## src/rtl/apb_pkg.sv

```systemverilog
// Shared APB definitions for the master and the slave memory block.
// Contents:
//   IDLE_ST / SETUP_ST / ACCESS_ST : 2-bit bus phase encodings
//   ADDR_W_DEF / DATA_W_DEF        : default address and data widths
package apb_pkg;

  localparam logic [1:0] IDLE_ST   = 2'b00;
  localparam logic [1:0] SETUP_ST  = 2'b01;
  localparam logic [1:0] ACCESS_ST = 2'b10;

  localparam int unsigned ADDR_W_DEF = 32;
  localparam int unsigned DATA_W_DEF = 32;

endpackage

```

## src/rtl/apb_master.sv

```systemverilog
// APB requester: takes single read/write commands on a valid/ready port, runs
// IDLE -> SETUP -> ACCESS on the bus and returns a one-cycle response pulse.
// Ports:
//   clock, reset                 : rising-edge clock, synchronous active-high reset
//   cmd_valid/ready/write/addr/wdata : command handshake (accepted in IDLE only)
//   rsp_valid/rdata/error/timeout    : completion pulse and held status
//   psel/penable/pwrite/paddr/pwdata : APB request outputs (all registered)
//   pready/pslverr/prdata            : APB slave inputs
module apb_master
  import apb_pkg::*;
#(
  parameter int unsigned ADDR_W         = ADDR_W_DEF,
  parameter int unsigned DATA_W         = DATA_W_DEF,
  parameter int unsigned TIMEOUT_CYCLES = 16
) (
  input  logic              clock,
  input  logic              reset,
  input  logic              cmd_valid,
  output logic              cmd_ready,
  input  logic              cmd_write,
  input  logic [ADDR_W-1:0] cmd_addr,
  input  logic [DATA_W-1:0] cmd_wdata,
  output logic              rsp_valid,
  output logic [DATA_W-1:0] rsp_rdata,
  output logic              rsp_error,
  output logic              rsp_timeout,
  output logic              psel,
  output logic              penable,
  output logic              pwrite,
  output logic [ADDR_W-1:0] paddr,
  output logic [DATA_W-1:0] pwdata,
  input  logic              pready,
  input  logic              pslverr,
  input  logic [DATA_W-1:0] prdata
);

  localparam int unsigned CntW =
      (TIMEOUT_CYCLES == 0) ? 1 : $clog2(TIMEOUT_CYCLES + 1);
  // Count value seen on the last permitted wait cycle; unused when the timeout is disabled.
  localparam logic [CntW-1:0] CntLast = CntW'(TIMEOUT_CYCLES - 1);
  localparam logic [CntW-1:0] CntMax  = '1;

  logic [1:0]        state_q, state_d;
  logic [CntW-1:0]   cnt_q, cnt_d;
  logic              psel_q, psel_d;
  logic              penable_q, penable_d;
  logic              pwrite_q, pwrite_d;
  logic [ADDR_W-1:0] paddr_q, paddr_d;
  logic [DATA_W-1:0] pwdata_q, pwdata_d;
  logic              rsp_valid_q, rsp_valid_d;
  logic [DATA_W-1:0] rsp_rdata_q, rsp_rdata_d;
  logic              rsp_error_q, rsp_error_d;
  logic              rsp_timeout_q, rsp_timeout_d;

  logic handshake;
  logic timeout_hit;

  assign cmd_ready   = (state_q == IDLE_ST) && !reset;
  assign handshake   = cmd_valid && cmd_ready;
  assign timeout_hit = (TIMEOUT_CYCLES != 0) && (cnt_q == CntLast);

  // State register (also holds every registered output).
  always_ff @(posedge clock) begin
    if (reset) begin
      state_q       <= IDLE_ST;
      cnt_q         <= '0;
      psel_q        <= 1'b0;
      penable_q     <= 1'b0;
      pwrite_q      <= 1'b0;
      paddr_q       <= '0;
      pwdata_q      <= '0;
      rsp_valid_q   <= 1'b0;
      rsp_rdata_q   <= '0;
      rsp_error_q   <= 1'b0;
      rsp_timeout_q <= 1'b0;
    end else begin
      state_q       <= state_d;
      cnt_q         <= cnt_d;
      psel_q        <= psel_d;
      penable_q     <= penable_d;
      pwrite_q      <= pwrite_d;
      paddr_q       <= paddr_d;
      pwdata_q      <= pwdata_d;
      rsp_valid_q   <= rsp_valid_d;
      rsp_rdata_q   <= rsp_rdata_d;
      rsp_error_q   <= rsp_error_d;
      rsp_timeout_q <= rsp_timeout_d;
    end
  end

  // Next-state logic.
  always_comb begin
    state_d = state_q;
    case (state_q)
      IDLE_ST:   if (handshake) state_d = SETUP_ST;
      SETUP_ST:  state_d = ACCESS_ST;
      ACCESS_ST: if (pready || timeout_hit) state_d = IDLE_ST;
      default:   state_d = IDLE_ST;
    endcase
  end

  // Next values of the registered outputs and the wait counter.
  always_comb begin
    cnt_d         = cnt_q;
    psel_d        = psel_q;
    penable_d     = penable_q;
    pwrite_d      = pwrite_q;
    paddr_d       = paddr_q;
    pwdata_d      = pwdata_q;
    rsp_valid_d   = 1'b0;
    rsp_rdata_d   = rsp_rdata_q;
    rsp_error_d   = rsp_error_q;
    rsp_timeout_d = rsp_timeout_q;
    case (state_q)
      IDLE_ST: begin
        if (handshake) begin
          psel_d    = 1'b1;
          penable_d = 1'b0;
          pwrite_d  = cmd_write;
          paddr_d   = cmd_addr;
          pwdata_d  = cmd_wdata;
          cnt_d     = '0;
        end
      end
      SETUP_ST: penable_d = 1'b1;
      ACCESS_ST: begin
        if (pready) begin
          psel_d        = 1'b0;
          penable_d     = 1'b0;
          rsp_valid_d   = 1'b1;
          rsp_error_d   = pslverr;
          rsp_timeout_d = 1'b0;
          rsp_rdata_d   = pwrite_q ? '0 : prdata;
        end else if (timeout_hit) begin
          psel_d        = 1'b0;
          penable_d     = 1'b0;
          rsp_valid_d   = 1'b1;
          rsp_error_d   = 1'b1;
          rsp_timeout_d = 1'b1;
          rsp_rdata_d   = '0;
        end else if (cnt_q != CntMax) begin
          cnt_d = cnt_q + 1'b1;
        end
      end
      default: begin
        psel_d    = 1'b0;
        penable_d = 1'b0;
      end
    endcase
  end

  assign psel        = psel_q;
  assign penable     = penable_q;
  assign pwrite      = pwrite_q;
  assign paddr       = paddr_q;
  assign pwdata      = pwdata_q;
  assign rsp_valid   = rsp_valid_q;
  assign rsp_rdata   = rsp_rdata_q;
  assign rsp_error   = rsp_error_q;
  assign rsp_timeout = rsp_timeout_q;

endmodule

```

## config.mk

```make
export PLATFORM = asap7
export DESIGN_NAME = apb_master
export DESIGN_NICKNAME = d
export VERILOG_FILES = /design/src/rtl/apb_pkg.sv /design/src/rtl/apb_master.sv
export SDC_FILE = /design/constraint.sdc
export NUM_CORES = 1
export LEC_CHECK = 0
export ABC_CLOCK_PERIOD_IN_PS = 380
export CAP_MARGIN = 20
export CORE_AREA = 1 1 15 9.7
export CORNER = WC
export CTS_BUF_LIST = BUFx16f_ASAP7_75t_R
export DETAILED_ROUTE_END_ITERATION = 7
export DIE_AREA = 0 0 16 10.7
export DONT_BUFFER_PORTS = 1
export GPL_TIMING_DRIVEN = 1
export PLACE_DENSITY = 0.71
export SYNTH_ARGS = -nofsm -noshare
export SYNTH_HDL_FRONTEND = slang
export SYNTH_SLANG_ARGS = --single-unit
export TNS_END_PERCENT = 50
```

## constraint.sdc

```tcl
# times in ps, capacitances in fF
create_clock -name clock -period 380 [get_ports clock]
set_clock_uncertainty 10 [all_clocks]
set_input_delay 95 -clock clock [delete_from_list [all_inputs] [get_ports clock]]
set_output_delay 95 -clock clock [all_outputs]
set_load 0.5 [all_outputs]
```

Yosys cells after proc, flatten, opt, wreduce, memory -nomap -nowiden
Cells that the tools add are included.
{"block": "word_totals", "ff_bits": 109, "input_bits": 102, "output_inout_bits": 103, "word_cells": 60}
{"block": "classes", "n_addsub": 1, "n_eq_ne": 10, "muxes": 22, "bitwise": 2, "reduce_logical": 14}
{"op": "$mux 32", "n": 3}
{"op": "$mux 5", "n": 4}
{"op": "$ne 2x2->1 const B", "n": 5}
{"op": "$pmux 5 s2", "n": 1}
{"op": "$mux 1", "n": 9}
{"op": "$reduce_and 2->1", "n": 4}
{"op": "$pmux 1 s3", "n": 2}
{"op": "$pmux 2 s3", "n": 1}
{"op": "$add 5x1->5 const B", "n": 1}
{"op": "$eq 5x4->1 const B", "n": 1}
{"op": "$ne 5x5->1 const B", "n": 1}
{"op": "$reduce_and 5->1", "n": 1}
{"op": "$mux 2", "n": 2}
{"op": "$reduce_bool 2->1", "n": 2}
{"op": "$ne 3x3->1 const B", "n": 1}
{"op": "$reduce_and 3->1", "n": 1}
{"op": "$eq 2x1->1 const B", "n": 1}
{"op": "$eq 2x2->1 const B", "n": 1}
{"op": "$logic_and 1x1->1", "n": 2}
{"op": "$logic_not 2->1", "n": 1}
{"op": "$not 1->1", "n": 2}
{"op": "$reduce_or 2->1", "n": 1}
{"op": "$logic_not 1->1", "n": 1}
{"op": "$logic_or 1x1->1", "n": 1}

Depth between registers and ports, before layout
Gate-level depths: netlist of the first run.
{"block": "depth", "word_depth": 5, "ltp_mapped": 6, "depth_no_buf": 5}

Worst setup path before layout of the first run
Ideal clock, no wire load.
{"block": "synth_path", "path_kind": "reg-to-reg", "start": "register cnt_q[2]", "end": "register rsp_rdata_q[24], in the netlist rsp_rdata[24]", "setup_time_ps": 8.2, "t_arrival_ps": 382.2, "required_time_ps": 361.8, "path_slack_ps": -20.4, "stages_incl_launch_ff": 7, "path_buffers": 2, "period_less_slack_ps": 400.4, "path_cell_list": "DFFHQNx1 > OR4x1 > OA21x2 > OR3x2 > BUFx6f > AO32x1 > BUFx3"}
{"block": "synth_between", "elab_chain_len": 3}
{"element": "start: declaration", "line_no": "apb_master.sv:44", "rtl": "logic [CntW-1:0] cnt_q, cnt_d;"}
{"element": "start signal: assignment", "line_no": "apb_master.sv:78", "rtl": "cnt_q <= cnt_d;"}
{"element": "$eq 5x4->1", "line_no": "apb_master.sv:60", "rtl": "assign timeout_hit = (TIMEOUT_CYCLES != 0) && (cnt_q == CntLast);"}
{"element": "$reduce_bool 2->1 (no line)"}
{"element": "$reduce_and 2->1 (no line)"}
{"element": "end signal: assignment", "line_no": "apb_master.sv:85", "rtl": "rsp_rdata_q <= rsp_rdata_d;"}
{"element": "end: declaration", "line_no": "apb_master.sv:51", "rtl": "logic [DATA_W-1:0] rsp_rdata_q, rsp_rdata_d;"}
No other way between the ends.
A chain may end at the register's enable or synchronous reset.

Final worst setup path of the first run
{"block": "layout_path", "start": "register state_q[0]", "end": "register paddr_q[7], in the netlist paddr[7]"}
{"block": "layout_between", "elab_chain_len": 4}
{"element": "start: declaration", "line_no": "apb_master.sv:43", "rtl": "logic [1:0] state_q, state_d;"}
{"element": "start signal: assignment", "line_no": "apb_master.sv:77", "rtl": "state_q <= state_d;"}
{"element": "$logic_not 2->1 (*)", "line_no": "apb_master.sv:58, apb_master.sv:114"}
{"element": "$logic_and 1x1->1", "line_no": "apb_master.sv:58", "rtl": "assign cmd_ready = (state_q == IDLE_ST) && !reset;"}
{"element": "$logic_and 1x1->1", "line_no": "apb_master.sv:59", "rtl": "assign handshake = cmd_valid && cmd_ready;"}
{"element": "$reduce_and 2->1 (no line) (*)"}
{"element": "end signal: assignment", "line_no": "apb_master.sv:82", "rtl": "paddr_q <= paddr_d;"}
{"element": "end: declaration", "line_no": "apb_master.sv:48", "rtl": "logic [ADDR_W-1:0] paddr_q, paddr_d;"}
Every way passes the cells marked *; elsewhere a longest branch is shown, timed or not.

==> results of run 1 <==
-- path summary, 6_finish.rpt --
| path | startpoint | to | cells after the start |
|---|---|---|---|
| max | state_q[0] | paddr[7] | 5 |
| max reg2reg | state_q[0] | paddr[7] | 5 |
| min reg2reg | rsp_error | rsp_error | 1 |
| min | reset | rsp_timeout | 1 |
-- registers in the layout, indices dropped and copies added, names as in the netlist --
signal,flops
rsp_timeout,1
cnt_q,5
pwdata,32
rsp_rdata,32
paddr,32
psel,1
rsp_valid,1
pwrite,1
rsp_error,1
state_q,2
-- repair_timing --
item | in CTS | in global routing
resized for setup | 0 | 2
endpoints found under the setup margin | 0 | 23
hold buffers | 0 | 0
endpoints found under the hold margin | 0 | 0
-- layout by cell type, fill, tap and decap left out, drive strengths merged --
cell type / count
AOI221: 1
BUF: 25
AO32: 34
AND2: 5
AOI211: 1
DFFHQN: 108
NOR2: 2
OA21: 4
AOI21: 1
AO21: 68
AND3: 73
OR3: 2
INV: 118
NAND2: 2
OR4: 2
-- cells in the mapped netlist --
cell type and n:
AND2x2 5, AND3x1 73, AO21x1 68, AO32x1 34, AOI211x1 1, AOI21x1 1
AOI221x1 1, BUFx2 33, BUFx3 29, BUFx6f 3, DFFHQNx1 108, INVx1 113
INVx2 1, NAND2x1 2, NOR2x1 2, OA21x2 4, OR3x1 1, OR3x2 1
OR4x1 2
-- cells by family after synthesis --
| family | count (synthesis) | synth area share [%] |
|---|---|---|
| and+or+nand+nor | 86 | 12.56 |
| buffers and inverters | 179 | 17.23 |
| DFF | 108 | 52.26 |
| AOI/OAI and AO/OA | 109 | 17.95 |
-- final cells by class --
cell class,instances,area [µm²],share of cell area [%]
timing repair buffer,13,1.371,2.202
tap,62,1.808,2.905
clock inverter,4,0.2770,0.4451
inverter,114,5.059,8.128
multi-input combinational,195,18.39,29.54
sequential,108,31.49,50.60
clock buffer,12,3.849,6.184
-- power by group through the flow --
stage / combinational (mW) / clock, mW / sequential, mW
after floorplan: 0.0442 / 0 / 0.299
after global placement: 0.0461 / 0 / 0.299
after detailed placement: 0.0468 / 0 / 0.300
after CTS: 0.0470 / 0.274 / 0.292
after global routing: 0.0496 / 0.282 / 0.292
final: 0.0469 / 0.272 / 0.292
-- critical path, delay by kind of cell (launching register included) --
family | cells | cell delay [ps]
AO/OA/AOI/OAI | 1 | 34
buffers and inverters | 2 | 80
flip-flops | 1 | 84
AND/OR/NAND/NOR | 2 | 127
-- layer usage --
layer	up-vias	global-route usage [%]	wire length (µm)
M4	119	7.520	243
M6	0	0	0
M3	394	12.18	428
M7	-	0	0
M5	2	3.885	112
M2	1870	17.83	419
M1	1447	-	-
-- stage by stage --
step | instance area [µm²] | util, % | power (mW) | hold WS, ps
2_1_floorplan | 60.32 | - | 0.3436 | 70.31
3_3_place_gp | 58.06 | 49.79 | 0.3456 | 74.85
3_5_place_dp | 58.06 | 49.79 | 0.3463 | 74.28
4_1_cts | 62.18 | 53.33 | 0.6137 | 7.270
5_1_grt | 62.24 | 53.38 | 0.6243 | 5.728
6_report | 62.24 | 53.38 | 0.6109 | 9.229
==> impl_results.md, run 1 <==
* Status: finished with violations
* Violated checks: negative setup slack
* Die Span X at 16 µm
* Setup ws final at -3.041 ps
* Gate Count Post-Synth at around 480
* Top cell type's share of synthesized area at between 50% and 60%
* PortBufs at 0
* # diodes at 0
* Syn avg cell area at 0.1250 µm²
* Max_cap viols at 0
* Die area at 171.2 µm²
* Final ANT Viol Nets at 0
* Clock latency on the worst-skew pair at ~67 ps
* First-pass GRT wire length at roughly 1800 µm
* Synthesized cell area at around 60 µm²
* CTS tree: built
* NetSw at 0.1311 mW
* Vias in the first global route at 3381
* Seq/Total Area, Yosys at between 50% and 60%
* Setup_tns at -15.79 ps
* Part of the cycle the worst path needs at 100.8%
* LEAKAGE at 749.4 nW
* CP max FO at 66
* YS warnings at 1
* Type of the worst min-delay path: input port to flip-flop
* Post-CTS Setup Bufs at 0
* Total grt overflow at 0
* Rows at 31
* Clock Tree Buf Depth at 2
* Final non-filler cell total at slightly above 500
* Post-layout min period at 383.0 ps
* Relative slew slack at a little under half
* Vias/cell at between 7 and 8
* CP max stage cell: DFFHQNx1
* Per-cell routed wire length at 2.368 µm
* Placer Congestion at around 0.57
* Synth Net Count at ~580
* Final hold violation count at 0
* Reg power frac at between 40% and 50%
* Via count of the routed design at about 3800
* Worst EP arrival at ~430 ps
* Htree depth at 3
* Post-synthesis cell type count at 19
* Synth area leader: DFFHQNx1
* Placed cells at between 400 and 500
* Ports at roughly 210
* Power Dens Cells at 9814 mW/mm²
* Root buffer cell: BUFx16f
* Net Sw Frac at 21.45%
* Clock buffer count from CTS at 9
* Final setup violation count at 13
* Fmax at around 2.6 GHz
* P&R area growth vs syn at 3.291%
* Reg2reg setup slack at -3 ps
* CTS sink cnt at ~110
* Worst Setup Start Kind: flip-flop
* Crit-path max cell delay at ~84 ps
* Internal power at around 0.48 mW
* Clk pwr share at 44.5%
* Largest net degree at the start of global routing at 67
* Core Region at around 120 µm²
* RSZ-0062 raised after global routing: yes
* DP Worst Slack at around 12 ps
* Flops & latches, synth at 108
* CP endpoint kind: flip-flop
* First-pass detailed-route iteration total at 4
* DRC errors left at 0
* Die Y-Extent at 10.70 µm
* Layout cell share with drive strength beyond 1 at around 9.2%
* Comb power frac at ~7.7%
* Synth area leaders: DFFHQNx1 (52%), AND3x1 (11%), AO21x1 (9.9%), INVx1 (8.2%), AO32x1 (6.6%)
* Least-Margin Pin Slew at 172.1 ps
* GR Util All Layers at approximately 8.3%
* Clock transition at the registers of the reported paths at between 15 and 20 ps
* Initial core utilization at 51.68%
* HPWL after DPL at between 900 and 1000 µm
* Max-slew violation count at 0
* Initial DRC Count at around 150
* WS Path Type: flip-flop to flip-flop
* Worst vdd ir at 0.004224 V
* Nets at approximately 540
* Worst path required time at roughly 430 ps
* Drt total wl at 1203 µm
* Cell Chain, Critical Path: INVx1 > OR4x1 > BUFx6f > AND3x1 > AO21x1
* FILL cells at 551
Power figures use the tool's default switching activity.
==> inputs of run 2 (changes only) <==
CELL_PAD_IN_SITES_DETAIL_PLACEMENT = 0   (was not set)
CELL_PAD_IN_SITES_GLOBAL_PLACEMENT = 2   (was not set)
CORE_AREA = 1 1 18.6 11.8   (was 1 1 15 9.7)
CTS_CLUSTER_SIZE = 8   (was not set)
DIE_AREA = 0 0 19.6 12.8   (was 0 0 16 10.7)
PLACE_DENSITY = 0.76   (was 0.71)
==> impl_results.md, run 2 (same netlist as run 1, synthesis figures left out) <==
* Root buffer cell: BUFx16f
* CP max FO at 16 (-76%)
* Crit-path max cell delay at 81 ps (-3 ps)
* Multi-input gate area at 18.39 µm² (unchanged)
* Cell Chain, Critical Path: OR4x1 > OA21x2 > OR3x2 > BUFx4f > AO32x1
* Ports at 205 (unchanged)
* Die area at 250.9 µm² (+47%)
* Worst vdd ir at 0.002828 V (-33%)
* FILL cells at 834 (+51%)
* Vias/cell at 7.307 (-3.1%)
* Core Region at 184.8 µm² (+58%)
* PortBufs at 0 (unchanged)
* WS Path Type: flip-flop to flip-flop
* Per-cell routed wire length at 2.552 µm (+7.8%)
* Max-slew violation count at 0 (unchanged)
* LEAKAGE at 751.5 nW (+0.28%)
* HPWL after DPL at 997.8 µm (+11%)
* Total grt overflow at 0 (unchanged)
* Top delay family on crit path: simple AND/OR/NAND/NOR gates
* Initial DRC Count at 118 (-22%)
* First-pass detailed-route iteration total at 4 (unchanged)
* CTS tree: built
* # diodes at 0 (unchanged)
* CP endpoint kind: flip-flop
* RSZ-0062 raised after global routing: yes
* Worst Setup Start Kind: flip-flop
* Clock transition at the registers of the reported paths at 19 ps (about the same)
* First-pass GRT wire length at 1978 µm (+11%)
* GR Util All Layers at 6.330% (-1.9 points)
* Final ANT Viol Nets at 0 (unchanged)
* Largest net degree at the start of global routing at 61 (-9.0%)
* Post-layout min period at 368.4 ps (-14.67 ps)
* Clock latency on the worst-skew pair at 67 ps (about the same)
* Most frequent cells in the layout: INVx1 (112), DFFHQNx1 (108), AND3x1 (73), AO21x1 (68), AO32x1 (34)
* CTS sink cnt at 108 (unchanged)
* Nets at 545 (+0.37%)
* WHS at 7.908 ps (-1.321 ps)
* Post-CTS Hold Buffers at 0 (unchanged)
* Max_cap viols at 0 (unchanged)
* Final setup violation count at 0 (-13)
* Via count of the routed design at 3836 (+0.10%)
* Fmax at 2.715 GHz (+4.0%)
* Placer Congestion at 0.5475 (-4.1%)
* Relative slew slack at 60.04% (+14 points)
* Part of the cycle the worst path needs at 96.94% (-3.9 points)
* Final hold violation count at 0 (unchanged)
* Clock Tree Buf Depth at 2 (unchanged)
* # resized after CTS at 0 (unchanged)
* Clock buffer count from CTS at 9 (unchanged)
* Least-Margin Pin Slew at 127.9 ps (-44.23 ps)
* Die Y-Extent at 12.80 µm (+20%)
* DRC errors left at 0 (unchanged)
* Final design utilization at 33.93% (-19 points)
* Crit path buffers/inverters at 1 (-1)
* Power Dens Cells at 9487 mW/mm² (-3.3%)
* P&R area growth vs syn at 4.065%
* Htree depth at 3 (unchanged)
* Seq. cell area at 31.49 µm² (unchanged)
* Layout cell share with drive strength beyond 1 at 9.396% (+0.20 points)
* CP max stage cell: DFFHQNx1
* Drt total wl at 1340 µm (+11%)
* Vias in the first global route at 3622 (+7.1%)
* Type of the worst min-delay path: input port to flip-flop
* Rows at 39 (+26%)
* Die Span X at 19.60 µm (+23%)
* Initial core utilization at 32.61% (-19 points)
* Worst EP arrival at 414 ps (-17 ps)
* Commonest non-fill, non-tap cell in the layout: INVx1
* Status: finished, final reports clean
* Post-CTS Setup Bufs at 0 (unchanged)
* Worst path required time at 426 ps (-2 ps)
==> run 2: worst paths after layout <==
| kind | end | slack [ps] | cells after the start | from |
|---|---|---|---|---|
| max | rsp_rdata[28] | 12 | 5 | cnt_q[3] |
| min | rsp_timeout | 8 | 1 | reset |
| min reg2reg | rsp_timeout | 77 | 1 | rsp_timeout |
| max reg2reg | rsp_rdata[28] | 12 | 5 | cnt_q[3] |
==> run 2: cell type report <==
cell class	count	share of cell area, %
Inverter	114	8.068
Sequential cell	108	50.22
Clock inverter	4	0.3720
Multi-Input combinational cell	195	29.32
Clock buffer	11	5.627
Tap cell	78	3.627
Timing Repair Buffer	15	2.767
==> run 2: layer usage <==
layer / track usage, % / wire length (µm)
M2: 12.14 / 441
M3: 10.88 / 541
M4: 4.116 / 178
M5: 4.600 / 179
M6: 0 / 0
M7: 0 / 0
==> run 2: power by group <==
part,internal [mW],total (mW),leakage [nW],switching [mW]
Clock,0.157,0.255,80.6,0.0974
Combinational,0.0203,0.0482,384,0.0275
Sequential,0.288,0.292,287,0.00416
Total,0.465,0.595,752,0.129
==> run 2: stage by stage <==
step / cells / power [mW] / setup TNS (ps) / setup slack [ps] / instance area (µm²)
final: 525 / 0.5949 / 0 / 11.63 / 62.71
after global routing: 525 / 0.6114 / -5.917 / -1.990 / 62.71
after floorplan: 482 / 0.3436 / -257.5 / -10.91 / 60.32
after detailed placement: 510 / 0.3478 / 0 / 10.73 / 58.82
after global placement: 510 / 0.3474 / 0 / 17.50 / 58.82
after CTS: 525 / 0.6002 / 0 / 5.578 / 62.58
==> inputs of run 3 (changes only) <==
ABC_CLOCK_PERIOD_IN_PS = 307   (was 380)
clock period = 307 ps   (was 380 ps; I/O delays follow)
==> impl_results.md, run 3 (same netlist as run 1, synthesis figures left out) <==
* Type of the worst min-delay path: input port to flip-flop
* Fmax at 2.732 GHz (+0.65%)
* M3 WL at 528 µm (-2.4%)
* DRC errors left at 0 (unchanged)
* Most frequent cells in the layout: INVx1 (112), DFFHQNx1 (108), AND3x1 (72), AO21x1 (68), AO32x1 (33)
* Routing usage on M4 at 4.101% (-0.016 points)
* # diodes at 0 (unchanged)
* Status: finished with violations
* GR Util All Layers at 6.345% (+0.015 points)
* Die Span X at 19.60 µm (unchanged)
* Global-route M2 utilization at 12.88% (+0.74 points)
* Per-cell routed wire length at 2.490 µm (-2.4%)
* PortBufs at 0 (unchanged)
* Nets at 574 (+5.3%)
* CTS tree: built
* Die Y-Extent at 12.80 µm (unchanged)
* Total grt overflow at 0 (unchanged)
* Initial DRC Count at 83 (-30%)
* Final hold violation count at 0 (unchanged)
* Multi-input gate area at 18.55 µm² (+0.87%)
* Dpl cell area at 59.97 µm² (+2.0%)
* Initial core utilization at 32.61% (unchanged)
* Worst Setup Start Kind: flip-flop
* Clock Tree Buf Depth at 2 (unchanged)
* Least-Margin Pin Slew at 83.55 ps (-44.34 ps)
* Htree depth at 3 (unchanged)
* Max_cap viols at 0 (unchanged)
* Clock latency on the worst-skew pair at 66 ps (about the same)
* Rows at 39 (unchanged)
* Final non-filler cell total at 555 (+5.7%)
* First-pass GRT wire length at 1992 µm (+0.71%)
* RSZ-0062 raised after global routing: yes
* First-pass detailed-route iteration total at 4 (unchanged)
* FILL cells at 832 (-0.24%)
* Part of the cycle the worst path needs at 119.2% (+22 points)
* Worst vdd ir at 0.003887 V (+37%)
* Violated checks: negative setup slack
* Largest net degree at the start of global routing at 42 (-31%)
* Via count of the routed design at 4025 (+4.9%)
* Setup ws final at -58.99 ps (-70.63 ps)
* Die area at 250.9 µm² (unchanged)
* Final setup violation count at 108 (+108)
* Final ANT Viol Nets at 0 (unchanged)
* Commonest non-fill, non-tap cell in the layout: INVx1
* M3 usage at 10.61% (-0.27 points)
* Layout cell share with drive strength beyond 1 at 15.72% (+6.3 points)
* Post-layout min period at 366.0 ps (-2.374 ps)
* WS Path Type: flip-flop to flip-flop
* Relative slew slack at 73.89% (+14 points)
* Placer Congestion at 0.5532 (+1.0%)
* Root buffer cell: BUFx16f
* P&R area growth vs syn at 11.25%
* Max-slew violation count at 0 (unchanged)
* Worst path required time at 355 ps (-71 ps)
* DR WL M4 at 187 µm (+5.1%)
* GR peak layer: M2
* Clock buffer count from CTS at 9 (unchanged)
* Vias in the first global route at 3693 (+2.0%)
* CP endpoint kind: flip-flop
* Power Dens Cells at 11270 mW/mm² (+19%)
* WL M2 at 507 µm (+15%)
* CP max FO at 29 (+13)
* Clock transition at the registers of the reported paths at 18 ps (about the same)
* Ports at 205 (unchanged)
* LEAKAGE at 869.1 nW (+16%)
* CTS sink cnt at 108 (unchanged)
* Seq. cell area at 31.49 µm² (unchanged)
* Worst EP arrival at 414 ps (about the same)
* HPWL after DPL at 991.8 µm (-0.60%)
* Core Region at 184.8 µm² (unchanged)
* Design area at 67.04 µm² (+6.9%)
* Drt total wl at 1382 µm (+3.1%)
* Placed cells at 524 (+2.7%)
* Vias/cell at 7.252 (-0.74%)
## run 3: cell types whose count changed in the layout (fill, tap and decap cells not counted), moves of 2 or more
cell and change:
BUFx12f +9, BUFx2 +10, AND2x4 +2, BUFx6f +4
AND2x2 -2, BUFx3 +8
## run 3: what timing repair did
action,CTS,global route
gates cloned,4,2
hold endpoints to repair,3,0
resized for setup,28,16
setup endpoints to repair,109,109
hold buffers,1,0
pin swaps,18,6
setup buffers,5,4
## run 3: metal layers
| metal | vias to the layer above | share of wire (%) |
|---|---|---|
| M1 | 1509 | - |
| M2 | 2005 | 37 |
| M7 | - | 0 |
| M3 | 360 | 38 |
| M6 | 0 | 0 |
| M5 | 0 | 11 |
| M4 | 151 | 14 |
## run 3: area by class of cell
class | count | area share [%]
Timing Repair Buffer | 44 | 8.612
Inverter | 114 | 7.569
Clock inverter | 5 | 0.5220
Clock buffer | 11 | 5.263
Multi-Input combinational cell | 195 | 27.66
Sequential cell | 108 | 46.98
Tap cell | 78 | 3.393
## run 3: worst max-delay path, cell delays in order, from the launching register on
cell,delay (ps)
DFFHQNx1,79
OR4x1,68
OA21x2,41
OR3x2,62
BUFx12f,37
AO32x1,52
## run 3: worst paths after layout
path               from            end  slack, ps  cells past startpoint
max            cnt_q[3]   rsp_rdata[1]        -59                      5
min          prdata[21]  rsp_rdata[21]          6                      1
max reg2reg    cnt_q[3]   rsp_rdata[1]        -59                      5
min reg2reg   rsp_error      rsp_error         75                      1
## run 3: power breakdown
part           internal [mW]  leakage (nW)  switching, mW  total, mW
Combinational         0.0357           499         0.0371     0.0734
Sequential             0.356           287        0.00499      0.361
Clock                  0.197          82.7          0.124      0.321
## run 3: metrics by stage
step | setup TNS (ps) | worst slack [ps] | utilization, % | power (mW) | hold slack (ps)
3_3_place_gp | -4499 | -49.11 | 32.45 | 0.4320 | 61.72
6_report | -4500 | -58.99 | 36.28 | 0.7558 | 5.686
3_5_place_dp | -4531 | -50.39 | 32.45 | 0.4327 | 61.84
5_1_grt | -5633 | -62.15 | 36.28 | 0.7757 | 1.193
2_1_floorplan | -6444 | -83.91 | - | 0.4286 | 59.75
4_1_cts | -4293 | -52.98 | 35.83 | 0.7597 | 2.148
